## config.mk

```make
export PLATFORM = asap7
export DESIGN_NAME = pipeline_stall_controller
export DESIGN_NICKNAME = d
export VERILOG_FILES = /design/src/rtl/pipeline_stall_controller_pkg.sv /design/src/rtl/pipeline_stall_controller_mul_cycle_counter.sv /design/src/rtl/pipeline_stall_controller.sv
export SDC_FILE = /design/constraint.sdc
export NUM_CORES = 1
export LEC_CHECK = 0
export BUFFER_PORTS_ARGS = -buffer_cell BUFx2_ASAP7_75t_R
export CAP_MARGIN = 20
export CORE_MARGIN = 1.5
export CORE_UTILIZATION = 47
export CORNER = BC
export CTS_CLUSTER_SIZE = 28
export DETAILED_ROUTE_END_ITERATION = 7
export PLACE_DENSITY_LB_ADDON = 0.08
export SETUP_SLACK_MARGIN = 30.0
export SLEW_MARGIN = 10
export SYNTH_ARGS = -nofsm -noshare
export SYNTH_HDL_FRONTEND = slang
export SYNTH_SLANG_ARGS = --single-unit
export TNS_END_PERCENT = 100
```

## constraint.sdc

```tcl
# times in ps, capacitances in fF
create_clock -name clk_i -period 230 [get_ports clk_i]
set_input_delay 23 -clock clk_i [delete_from_list [all_inputs] [get_ports clk_i]]
set_output_delay 23 -clock clk_i [all_outputs]
set_load 5 [all_outputs]
```

## src/rtl/pipeline_stall_controller_pkg.sv

```systemverilog
// Shared pipeline definitions: stall-controller FSM encodings and multiply-latency bounds.
package pipeline_stall_controller_pkg;

  typedef enum logic [1:0] {
    ST_RUN      = 2'd0,
    ST_MEM_WAIT = 2'd1,
    ST_MUL_WAIT = 2'd2
  } state_e;

  localparam int MUL_LAT_MIN = 2;
  localparam int MUL_LAT_MAX = 8;
  // Wide enough for the largest preload value, MUL_LAT_MAX-2.
  localparam int MUL_CNT_W   = 3;

endpackage

```

## src/rtl/pipeline_stall_controller_mul_cycle_counter.sv

```systemverilog
// Loadable down-counter with zero-detect that times the multiply hold window.
module mul_cycle_counter #(
  parameter int W = 3
) (
  input  logic         clk_i,
  input  logic         rst_i,
  input  logic         load_i,
  input  logic [W-1:0] load_val_i,
  input  logic         dec_i,
  output logic         zero_o
);

  logic [W-1:0] cnt;

  always_ff @(posedge clk_i or negedge rst_i) begin
    if (!rst_i) begin
      cnt <= '0;
    end else if (load_i) begin
      cnt <= load_val_i;
    end else if (dec_i && (cnt != '0)) begin
      cnt <= cnt - 1'b1;
    end
  end

  assign zero_o = (cnt == '0);

endmodule

```

## src/rtl/pipeline_stall_controller.sv

```systemverilog
// Hazard/stall controller: freezes or flushes pipeline registers for memory waits,
// multi-cycle multiplies, taken branches and load-use hazards.
module pipeline_stall_controller
  import pipeline_stall_controller_pkg::*;
#(
  parameter int MUL_LAT = 4,
  parameter int CNT_W   = 16
) (
  input  logic             clk_i,
  input  logic             rst_i,
  input  logic [4:0]       IF_ID_rs_i,
  input  logic [4:0]       IF_ID_rt_i,
  input  logic [4:0]       ID_EX_rt_i,
  input  logic             ID_EX_MemRead_i,
  input  logic             PCSrc_i,
  input  logic             dmem_req_i,
  input  logic             dmem_ready_i,
  input  logic             mul_start_i,
  output logic             PCStall_o,
  output logic             IFIDStall_o,
  output logic             IDEXStall_o,
  output logic             EXMEMStall_o,
  output logic             IFIDFlush_o,
  output logic             IDFlush_o,
  output logic             EXFlush_o,
  output logic             busy_o,
  output logic [1:0]       state_o,
  output logic [CNT_W-1:0] stall_cnt_o
);

  if (MUL_LAT < MUL_LAT_MIN || MUL_LAT > MUL_LAT_MAX) begin : g_bad_mul_lat
    $error("pipeline_stall_controller: MUL_LAT out of range 2..8");
  end

  localparam logic [MUL_CNT_W-1:0] MUL_LOAD = MUL_CNT_W'(MUL_LAT - 2);

  function automatic logic [CNT_W-1:0] sat_inc(input logic [CNT_W-1:0] v);
    return (&v) ? v : v + 1'b1;
  endfunction

  state_e           state, state_nxt;
  logic             mul_load, mul_dec, mul_zero;
  logic             pc_stall, ifid_stall, idex_stall, exmem_stall;
  logic             ifid_flush, id_flush, ex_flush;
  logic             load_use, mem_wait;
  logic [CNT_W-1:0] stall_cnt;

  assign mem_wait = dmem_req_i && !dmem_ready_i;
  assign load_use = ID_EX_MemRead_i && (ID_EX_rt_i != 5'd0) &&
                    ((ID_EX_rt_i == IF_ID_rs_i) || (ID_EX_rt_i == IF_ID_rt_i));

  mul_cycle_counter #(.W(MUL_CNT_W)) u_mul_cnt (
    .clk_i      (clk_i),
    .rst_i      (rst_i),
    .load_i     (mul_load),
    .load_val_i (MUL_LOAD),
    .dec_i      (mul_dec),
    .zero_o     (mul_zero)
  );

  always_ff @(posedge clk_i or negedge rst_i) begin
    if (!rst_i) begin
      state     <= ST_RUN;
      stall_cnt <= '0;
    end else begin
      state <= state_nxt;
      if (PCStall_o) stall_cnt <= sat_inc(stall_cnt);
    end
  end

  always_comb begin
    state_nxt   = state;
    mul_load    = 1'b0;
    mul_dec     = 1'b0;
    pc_stall    = 1'b0;
    ifid_stall  = 1'b0;
    idex_stall  = 1'b0;
    exmem_stall = 1'b0;
    ifid_flush  = 1'b0;
    id_flush    = 1'b0;
    ex_flush    = 1'b0;
    case (state)
      ST_RUN: begin
        if (mem_wait) begin
          {pc_stall, ifid_stall, idex_stall, exmem_stall} = 4'b1111;
          state_nxt = ST_MEM_WAIT;
        end else if (mul_start_i) begin
          // EX is occupied, so a bubble goes into MEM while upstream holds.
          {pc_stall, ifid_stall, idex_stall, ex_flush} = 4'b1111;
          mul_load  = 1'b1;
          state_nxt = ST_MUL_WAIT;
        end else if (PCSrc_i) begin
          {ifid_flush, id_flush, ex_flush} = 3'b111;
        end else if (load_use) begin
          {pc_stall, ifid_stall, id_flush} = 3'b111;
        end
      end
      ST_MEM_WAIT: begin
        if (!dmem_ready_i) begin
          {pc_stall, ifid_stall, idex_stall, exmem_stall} = 4'b1111;
        end else begin
          state_nxt = ST_RUN;
        end
      end
      ST_MUL_WAIT: begin
        if (!mul_zero) begin
          {pc_stall, ifid_stall, idex_stall, ex_flush} = 4'b1111;
          mul_dec = 1'b1;
        end else begin
          state_nxt = ST_RUN;
        end
      end
      default: state_nxt = ST_RUN;
    endcase
  end

  // Outputs are combinational from inputs, so they must be forced quiet while in reset.
  assign PCStall_o    = rst_i & pc_stall;
  assign IFIDStall_o  = rst_i & ifid_stall;
  assign IDEXStall_o  = rst_i & idex_stall;
  assign EXMEMStall_o = rst_i & exmem_stall;
  assign IFIDFlush_o  = rst_i & ifid_flush;
  assign IDFlush_o    = rst_i & id_flush;
  assign EXFlush_o    = rst_i & ex_flush;
  assign busy_o       = rst_i & (state != ST_RUN);
  assign state_o      = state;
  assign stall_cnt_o  = stall_cnt;

endmodule
```

* Yosys cells after proc, flatten, opt, wreduce, memory -nomap -nowiden
Index checks and enable logic that the tools add are counted.
Widths: inputs -> output; s select.
** Storage, ports and cells
- Register bits :: 21
- Output and inout port bits :: 26
- Logic and storage cells :: 68
** Operators by class
- $add $sub $neg :: 2
- Eq/ne operators :: 7
- Multiplexer cells :: 33
- Bitwise operators :: 8
- Reduce and logical (&&, ||, !) cells :: 15
** Operators by type and width (number)
- $mux 1 :: 22
- $add 16x1->16 const B :: 1
- $reduce_and 16->1 :: 1
- $eq 5x5->1 :: 2
- $mux 2 :: 4
- $and 1x1->1 :: 7
- $mux 3 :: 2
- $pmux 1 s3 :: 2
- $pmux 2 s3 :: 1
- $reduce_bool 5->1 :: 1
- $logic_and 1x1->1 :: 4
- $ne 2x2->1 const B :: 2
- $pmux 1 s2 :: 2
- $reduce_bool 2->1 :: 2
- $logic_not 3->1 :: 1
- $ne 3x3->1 const B :: 1
- $reduce_and 3->1 :: 1
- $reduce_bool 3->1 :: 1
- $sub 3x1->3 const B :: 1
- $eq 2x1->1 const B :: 1
- $eq 2x2->1 const B :: 1
- $logic_not 2->1 :: 1
- $reduce_and 2->1 :: 1
- $logic_not 1->1 :: 1
- other kinds (2) :: 2

* Longest topological paths before layout
Gate-level depths: netlist of run 1.
- Word-level depth :: 10
- Mapped depth :: 7
- Depth with buffers taken out :: 6

* By module
A second synthesis of run 1 with hierarchy kept.
** Unflattened totals
- Cell total of the unflattened synthesis :: 146
- Area total of the unflattened synthesis :: 20.325 um^2
** By module, submodules not included
- pipeline_stall_controller :: instances 1, cells an instance 128, area an instance 17.788 um^2
- mul_cycle_counter :: instances 1, cells an instance 18, area an instance 2.537 um^2

* Worst setup path before layout of run 1
OpenSTA, ideal clock, no wires.
- Path kind :: reg2out
- Start :: register state[1], in the netlist state_o[1]
- End :: output PCStall_o
- Data arrival time :: 214.8 ps
- Data required time :: 207.0 ps
- Path slack :: -7.8 ps
- Cell stages (with the launch flop) :: 8
- Cells stage by stage :: DFFASRHQNx1 > INVx2 > OR3x1 > OA211x2 > OA22x2 > BUFx6f > INVx1 > BUFx2
** On the way
- Cells in the longest elaborated chain, start to end :: 3
** Ends and longest elaborated chain
- start: declaration :: line pipeline_stall_controller.sv:41 : state_e state, state_nxt;
- start signal: assignment :: line pipeline_stall_controller.sv:66 : state <= state_nxt;
- $eq 2x2->1 (tied with other cells)
- $pmux 1 s3 *
- $and 1x1->1 *
- end: declaration :: line pipeline_stall_controller.sv:19 : output logic PCStall_o,
Mark *: on every way between the ends. The rest lies on a longest branch, timed or not.

* Worst setup path after layout of run 1
- Start :: register u_mul_cnt.cnt[2]
- End :: output IFIDStall_o
** On the way
- Cells in the longest elaborated chain, start to end :: 4
** Ends and longest elaborated chain
- start: declaration :: line pipeline_stall_controller_mul_cycle_counter.sv:13 : logic [W-1:0] cnt;
- start signal: assignment :: line pipeline_stall_controller_mul_cycle_counter.sv:19 : cnt <= load_val_i;
- start signal: assignment :: line pipeline_stall_controller_mul_cycle_counter.sv:21 : cnt <= cnt - 1'b1;
- $logic_not 3->1 :: line pipeline_stall_controller_mul_cycle_counter.sv:25 : assign zero_o = (cnt == '0);
- $mux 1 :: line pipeline_stall_controller.sv:106 : if (!mul_zero) begin
- $pmux 1 s3 :: line pipeline_stall_controller.sv:82 : case (state)
- $and 1x1->1 :: line pipeline_stall_controller.sv:119 : assign IFIDStall_o = rst_i & ifid_stall;
- end: declaration :: line pipeline_stall_controller.sv:20 : output logic IFIDStall_o,
Every way passes these cells.

==> results of run 1 <==
==> through the flow <==
stage | std cells | TNS, ps
2_1_floorplan | 160 | 0
3_3_place_gp | 261 | 0
3_5_place_dp | 261 | 0
4_1_cts | 275 | -0.469
5_1_grt | 277 | -14.2
6_report | 277 | 0
==> flip-flops by register name, summed over array words and instances (netlist names) <==
name,count
stall_cnt_o,16
state_o,2
u_mul_cnt.cnt,3
==> worst max-delay path, delay by kind of cell (launching register included) <==
| family | cells | cell delay (ps) |
|---|---|---|
| DFF | 1 | 49 |
| and+or+nand+nor | 2 | 38 |
| buffers and inverters | 3 | 33 |
| AOI/OAI and AO/OA | 2 | 49 |
==> routing by layer <==
layer	wire length, um	vias to the layer above	share of wire, %
M7	0	-	0
M5	22	0	5.1
M3	221	117	52
M2	130	816	30
M6	0	0	0
M1	-	611	-
M4	54	29	13
==> area by class of cell <==
cell class,instances,area (sq um)
Clock buffer,4,0.452
Fill cell,210,11.6
Inverter,25,1.18
Multi-Input combinational cell,91,10.5
Sequential cell,21,7.96
Tap cell,46,1.34
Tie cell,21,0.919
Timing Repair Buffer,69,5.95
==> kinds of logic (layout without fill, tap and decap cells) <==
group / after synthesis / in the layout
compound gates: 17 / 17
buf+inv: 27 / 98
other cells: 1 / 21
flops: 21 / 21
xor+xnor: 22 / 22
simple gates: 52 / 52
==> timing repair <==
action / 4_1_cts / 5_1_grt
gates cloned: 0 / 0
endpoints found under the setup margin: 22 / 23
resized for setup: 20 / 3
pin swaps: 8 / 3
setup buffers: 10 / 2
==> synth_stat cells <==
master / instances / share of area (%)
INVx1: 23 / 5.1
DFFASRHQNx1: 21 / 40
OR3x1: 17 / 7.5
XOR2x2: 10 / 8.1
AND2x2: 7 / 3.1
OR5x1: 7 / 4.1
XNOR2x2: 7 / 5.7
OA21x2: 6 / 3.1
OR2x2: 6 / 2.7
XNOR2x1: 5 / 4.4
AND3x1: 4 / 1.8
NAND2x1: 4 / 1.8
AO21x1: 3 / 1.3
AOI21x1: 3 / 1.8
OAI21x1: 3 / 1.8
OR4x1: 3 / 1.6
INVx2: 2 / 0.59
NOR2x1: 2 / 0.89
BUFx2: 1 / 0.37
BUFx6f: 1 / 0.74
NOR2x2: 1 / 0.74
NOR3x1: 1 / 0.81
OA211x2: 1 / 0.59
OA22x2: 1 / 0.74
TIEHIx1: 1 / 0.22
==> path summary, 6_finish.rpt <==
kind | from | end | cells past startpoint
min | rst_i | u_mul_cnt.cnt[1] | 2
min in group clk_i | mul_start_i | state_o[1] | 2
max in group asynchronous | rst_i | stall_cnt_o[14] | 2
max reg2reg | u_mul_cnt.cnt[2] | stall_cnt_o[3] | 7
max | u_mul_cnt.cnt[2] | IFIDStall_o | 7
min reg2reg | stall_cnt_o[15] | stall_cnt_o[15] | 1
==> power breakdown <==
part | leakage (nW) | internal (mW) | switching [mW] | total [mW]
logic | 13.7 | 0.254 | 0.265 | 0.519
clock network | 0.359 | 0.0472 | 0.0422 | 0.0894
registers | 2.47 | 0.192 | 0.0332 | 0.225
==> impl_metrics.tcl, run 1 <==
set metrics [dict create \
    crit_chain "AND3x1 > OR3x1 > OA211x2 > OA22x2 > BUFx6f > INVx5 > BUFx6f" \
    vdd_drop_max_uv 8200 \
    grtUsagem3_pct 13.0 \
    r2r_setup_slack_ps 4 \
    avgViaCountPerCell 5.68 \
    first_pass_iters 4 \
    layout_commonest_cell "BUFx2" \
    skew_ps 2.67 \
    cpMostUsedCell "BUFx6f" \
    use_m2_pct 10.5 \
    tightest_slew_ps 54.8 \
    pre_cts_slack_ps 8.29 \
    postRouteWirelength_um 429 \
    slowest_stage "DFFASRHQNx1" \
    grt.busiest_layer "M3" \
    fin_nets 254 \
    min_period_ps 229 \
    crit_type "reg -> out" \
    num_vias 1573 \
    synth_compound_area_share_pct 9.32 \
    clkSlewWorstSetupHoldPaths_ps 26 \
    finalPower_uw 834 \
    io_buffers 47 \
    status "finished clean" \
    coreArea_sq_um 39.9 \
    ys_seq_area_share_pct 40.4 \
    cp.arrival_ps 206 \
    initial_utilization_pct 49.4 \
    grt_pass1_wl_um 689 \
    cts_sinks 21 \
    setup_ws_ps 1.17 \
    htreeDepth 1 \
    power_density_nw_per_um2 29500 \
    drive_above_1_share_pct 49.8 \
    io-pin-count 48 \
    grt_max_degree 26 \
    syn_to_final_growth_pct 43.3 \
    hold_violations 0 \
    rows 23 \
    cts_buffers 3 \
    die_w_um 9.48 \
    synth_fa_ha_area_share_pct 0 \
    use_m4_pct 3.26 \
    track_usage_pct 5.99 \
    yosys_warnings 1 \
    whs_ps 1.13 \
    fin_util_pct 70.8 \
    grt_pass1_vias 1609 \
    crit_fanout 3 \
    clock_latency_ps 34 \
    grt_overflow 0 \
    drt_first_iter_violations 6 \
    die_h_um 9.48 \
    ctsRootBufferMaster "BUFx2" \
    setup-violations-final 0 \
    synth_xor_area_share_pct 18.3 \
    die-area_sq_um 89.8 \
    postRouteAntennaNets 0 \
    synthSimpleGateAreaFrac_pct 25.0 \
    hp-class "in -> async" \
    clock_path_buffers 2 \
    synth_seq_cells 21 \
    post-route-period-util_pct 99.5 \
    synthCells 140 \
    antennaDiodeCount 0 \
    max_cap_violations 0 \
    gp_congestion 0.536 \
    clock.fmax_mhz 4370 \
    wl_per_cell_um 1.55 \
    required_ps 207 \
    synth_cell_types 25 \
    cp-end-kind "primary output" \
    cts_hold_buf 0 \
    start_kind "register" \
    syn-cell-area_sq_um 19.7 \
    dpl.hpwl_um 339 \
    avgSynthCellArea_sq_um 0.141 \
    drc 0 \
    slew_violations 0 \
    cts_tree "built" \
    critical-path-max-stage-delay_ps 49 \
    stdcell_area_sq_um 28.3 \
    rsz0062_at_grt "yes" \
    maxSlewHeadroom_pct 82.9 \
    power_leakage_nw 16.6 \
    post_dp_cell_area_sq_um 26.1 \
    layout_common_cells "BUFx2 (43), INVx1 (22), DFFASRHQNx1 (21), TIEHIx1 (21), BUFx3 (20)" \
    synth_comb_area_leader "simple AND/OR/NAND/NOR gates" \
]
No activity file was read; power rests on OpenSTA's default activity.
==> run 2: changes to the inputs <==
==> constraint.sdc (replaced) <==
# times in ps, capacitances in fF
create_clock -name clk_i -period 230 [get_ports clk_i]
set_input_delay 11.5 -clock clk_i [delete_from_list [all_inputs] [get_ports clk_i]]
set_output_delay 11.5 -clock clk_i [all_outputs]
set_load 5 [all_outputs]
==> run 2 against run 1 <==
Against the previous run:
- critical path depth up 1
- first-iteration DRC count unchanged
- largest power group unchanged
- clock skew up 0.87 ps
- critical path type is now reg -> reg
- die area unchanged
==> impl_metrics.tcl, run 2 (synthesized netlist as in run 1, its figures left out) <==
set metrics [dict create \
    postRouteWirelength_um 434 \
    cp.arrival_ps 243 \
    grt_overflow 0 \
    crit_type "reg -> reg" \
    clock_path_buffers 2 \
    min_period_ps 221 \
    htreeDepth 1 \
    wl_per_cell_um 1.52 \
    gp_congestion 0.525 \
    die-area_sq_um 89.8 \
    grtUsagem3_pct 12.8 \
    m4_length_um 41 \
    largest_register_ffs 16 \
    num_vias 1572 \
    dp_cells 261 \
    layout_commonest_cell "BUFx2" \
    drt_first_iter_violations 6 \
    post-route-period-util_pct 95.9 \
    power_leakage_nw 17.1 \
    hold_violations 0 \
    grt_pass1_vias 1597 \
    avgViaCountPerCell 5.52 \
    postRouteAntennaNets 0 \
    start_kind "register" \
    skew_ps 3.54 \
    power_density_nw_per_um2 30100 \
    setup_tns_ps 0 \
    use_m4_pct 3.08 \
    ctsRootBufferMaster "BUFx2" \
    cts_sinks 21 \
    syn_to_final_growth_pct 46.8 \
    drc 0 \
    cp-end-kind "register" \
    hp-class "in -> async" \
    maxSlewHeadroom_pct 83.1 \
    clkSlewWorstSetupHoldPaths_ps 27 \
    required_ps 253 \
    dr_wl_m3_um 224 \
    initial_utilization_pct 49.4 \
    wirelength_m2_um 147 \
    status "finished clean" \
    dpl.hpwl_um 341 \
    first_pass_iters 4 \
    die_w_um 9.48 \
    clock_latency_ps 35 \
    setup-violations-final 0 \
    drive_above_1_share_pct 51.5 \
    final_cells 285 \
    io-pin-count 48 \
    cts_buffers 3 \
    rsz0062_at_grt "yes" \
    antennaDiodeCount 0 \
    rows 23 \
    clock.fmax_mhz 4530 \
    slew_violations 0 \
    layout_common_cells "BUFx2 (47), BUFx3 (23), INVx1 (22), DFFASRHQNx1 (21), TIEHIx1 (21)" \
    track_usage_pct 6.17 \
    grt_max_degree 26 \
    max_cap_violations 0 \
    fin_nets 262 \
    use_m2_pct 11.8 \
    cts_tree "built" \
    whs_ps 2.08 \
    fill_cells 221 \
    tightest_slew_ps 53.9 \
    grt.busiest_layer "M3" \
    grt_pass1_wl_um 711 \
    die_h_um 9.48 \
    io_buffers 47 \
    coreArea_sq_um 39.9 \
    crit_fanout 6 \
    vdd_drop_max_uv 8610 \
]
[run 2: metal layers]
| metal | up-vias | part of all wire, % |
|---|---|---|
| M1 | 628 | - |
| M2 | 828 | 34 |
| M3 | 87 | 52 |
| M4 | 29 | 9.4 |
| M5 | 0 | 4.8 |
| M6 | 0 | 0 |
| M7 | - | 0 |
[run 2: per-stage QoR]
| step | area (sq um) | worst slack, ps | total power [mW] | utilization (%) |
|---|---|---|---|---|
| floorplan | 20.7 | 4.87 | 0.571 | - |
| global placement | 26.1 | 10.6 | 0.686 | 65.4 |
| detailed placement | 26.1 | 8.96 | 0.692 | 65.4 |
| CTS | 28.4 | 10.7 | 0.857 | 71.2 |
| global route | 28.9 | 3.86 | 0.899 | 72.5 |
| finish | 28.9 | 9.38 | 0.870 | 72.5 |
[run 2: final timing paths]
check / startpoint / end / slack (ps) / cells after the start
min reg2reg: stall_cnt_o[15] / stall_cnt_o[15] / 40 / 1
min in group clk_i: mul_start_i / state_o[1] / 3 / 3
max reg2reg: state_o[1] / stall_cnt_o[13] / 9 / 8
max: state_o[1] / stall_cnt_o[13] / 9 / 8
min: rst_i / stall_cnt_o[14] / 2 / 3
max in group asynchronous: rst_i / u_mul_cnt.cnt[1] / 213 / 3
[run 2: report_power, final]
part | switching, mW | total (mW) | internal (mW) | leakage, nW
registers | 0.0335 | 0.225 | 0.192 | 2.47
clock network | 0.0429 | 0.0901 | 0.0472 | 0.359
logic | 0.274 | 0.555 | 0.281 | 14.3
total | 0.351 | 0.870 | 0.520 | 17.1
[run 2: final cells by class]
cell class	count	area (sq um)	area share (%)
multi-input cells	91	10.5	36.1
flip-flops and latches	21	7.96	27.5
tie cells	21	0.919	3.17
inverters	25	1.20	4.13
clock buffers	4	0.452	1.56
repair buffers	77	6.62	22.9
well taps	46	1.34	4.63
[run 2: what timing repair did]
| item | CTS | global route |
|---|---|---|
| cloned | 0 | 0 |
| hold buffers | 2 | 0 |
| pin swaps | 7 | 12 |
| hold endpoints to repair | 22 | 0 |
| setup buffers | 15 | 3 |
| gates resized for setup | 10 | 9 |
| endpoints found under the setup margin | 21 | 22 |
[run 2: critical path: stages, from the launching register on]
cell and delay (ps):
DFFASRHQNx1 58, INVx2 9, OR3x1 20, OA211x2 27
OA22x2 22, BUFx6f 16, BUFx6f 13, OR3x1 19
XNOR2x2 21
==> run 3: changes to the inputs <==
--- a/config.mk
+++ b/config.mk
@@ -8,8 +8,9 @@
 export BUFFER_PORTS_ARGS = -buffer_cell BUFx2_ASAP7_75t_R
 export CAP_MARGIN = 20
 export CORE_MARGIN = 1.5
-export CORE_UTILIZATION = 47
+export CORE_UTILIZATION = 48
 export CORNER = BC
+export CTS_BUF_LIST = BUFx2_ASAP7_75t_R BUFx4_ASAP7_75t_R BUFx8_ASAP7_75t_R
 export CTS_CLUSTER_SIZE = 28
 export DETAILED_ROUTE_END_ITERATION = 7
 export PLACE_DENSITY_LB_ADDON = 0.08
==> run 3 against run 2 <==
Against the previous run:
- combinational power fell by 3.8%
- fmax rose by 0.24%
- first-iteration DRC count rose by 120%
- register-to-register slack barely moved
- non-clock buffer count fell by 1
- sequential share of layout area rose by 0.35 points
- largest cell class unchanged
==> impl_metrics.tcl, run 3 (synthesized netlist as in run 1, its figures left out) <==
set metrics [dict create \
    setup-violations-final 0 \
    postRouteAntennaNets 0 \
    num_vias 1604 \
    setup_ws_ps 9.91 \
    clock.fmax_mhz 4540 \
    coreArea_sq_um 39.6 \
    hold_violations 0 \
    rsz0062_at_grt "yes" \
    largest_register_ffs 16 \
    antennaDiodeCount 0 \
    first_pass_iters 2 \
    fin_nets 261 \
    wl_per_cell_um 1.51 \
    cts_sinks 21 \
    grt_max_degree 26 \
    syn_to_final_growth_pct 45.0 \
    cts_buffers 3 \
    m4_length_um 44 \
    layout_common_cells "BUFx2 (48), BUFx3 (23), INVx1 (22), DFFASRHQNx1 (21), TIEHIx1 (21)" \
    drt_first_iter_violations 13 \
    die-area_sq_um 88.5 \
    dpl.hpwl_um 336 \
    avgViaCountPerCell 5.65 \
    postRouteWirelength_um 429 \
    finalPower_uw 828 \
    initial_utilization_pct 49.8 \
    crit_fanout 6 \
    slew_violations 0 \
    ctsRootBufferMaster "BUFx2" \
    io_buffers 47 \
    wirelength_m2_um 150 \
    layout_commonest_cell "BUFx2" \
    max_cap_violations 0 \
    rows 23 \
    start_kind "register" \
    crit_type "reg -> reg" \
    track_usage_pct 6.00 \
    min_period_ps 220 \
    dp_cells 258 \
    status "finished clean" \
    cts_tree "built" \
    vdd_drop_max_uv 7220 \
    die_h_um 9.41 \
    maxSlewHeadroom_pct 83.0 \
    tightest_slew_ps 54.3 \
    final_cells 284 \
    clock_path_buffers 2 \
    cp-end-kind "register" \
    skew_ps 2.88 \
    htreeDepth 1 \
    io-pin-count 48 \
    setup_tns_ps 0 \
    post-route-period-util_pct 95.7 \
    drc 0 \
    hp-class "in -> async" \
    power_density_nw_per_um2 29000 \
    grt_pass1_wl_um 695 \
    pre_cts_slack_ps 8.42 \
    dr_wl_m3_um 214 \
    power_leakage_nw 16.7 \
    drive_above_1_share_pct 51.3 \
    clock_latency_ps 34 \
    gp_congestion 0.543 \
    grt_pass1_vias 1557 \
    die_w_um 9.41 \
    fill_cells 206 \
    clkSlewWorstSetupHoldPaths_ps 26 \
    required_ps 252 \
    cp.arrival_ps 242 \
    grt_overflow 0 \
]
run 3: cell types whose count changed in the layout (fill, tap and decap cells not counted):
cell / delta
BUFx12: -1
OR2x2: +1
OR2x6: -1
BUFx2: +1
BUFx4f: -1
run 3: critical path, cell delays in order (launching register included):
cell and delay [ps]:
DFFASRHQNx1 46, AND3x1 20, OR3x1 21, OA211x2 28, OA22x2 20, BUFx6f 15, BUFx6f 14, OR3x1 21
XNOR2x2 21
run 3: cell type report:
class | count | area [sq um] | share of cell area (%)
multi-input cells | 91 | 10.4 | 36.3
tie cells | 21 | 0.919 | 3.21
clock buffers | 4 | 0.292 | 1.02
well taps | 46 | 1.34 | 4.69
flip-flops and latches | 21 | 7.96 | 27.9
inverters | 25 | 1.20 | 4.18
repair buffers | 76 | 6.50 | 22.8
run 3: per-layer routing:
metal	share of wire, %	global-route usage (%)	up-vias
M7	0	0	-
M6	0	0	0
M5	4.4	1.77	2
M4	10	3.05	28
M3	50	12.5	101
M2	35	11.8	848
M1	-	-	625
run 3: worst paths after layout:
kind | startpoint | endpoint | slack (ps) | depth (start not counted)
setup / recovery | u_mul_cnt.cnt[1] | stall_cnt_o[10] | 10 | 8
hold / removal | rst_i | stall_cnt_o[2] | 4 | 3
setup reg to reg | u_mul_cnt.cnt[1] | stall_cnt_o[10] | 10 | 8
hold reg to reg | stall_cnt_o[15] | stall_cnt_o[15] | 41 | 1
max in group asynchronous | rst_i | stall_cnt_o[6] | 211 | 3
min in group clk_i | mul_start_i | state_o[1] | 5 | 3
run 3: through the flow:
stage               hold WS (ps)  cell area, sq um  utilization (%)
floorplan                  -5.40              20.7                -
global placement            31.5              25.9             65.4
detailed placement          31.4              25.9             65.4
CTS                        0.891              27.9             70.6
global route                3.03              28.6             72.2
finish                      3.55              28.6             72.2
run 3: power breakdown:
part	internal [mW]	leakage, nW	switching [mW]
clock network	0.0233	0.174	0.0412
logic	0.268	14.1	0.267
registers	0.192	2.47	0.0369
total	0.483	16.7	0.345
run 3: timing repair:
item / in CTS / in global routing
endpoints found under the setup margin: 21 / 22
pin swaps: 8 / 14
setup buffers: 15 / 4
resized for setup: 10 / 9
hold buffers: 2 / 0
gates cloned: 0 / 1
endpoints found under the hold margin: 22 / 0
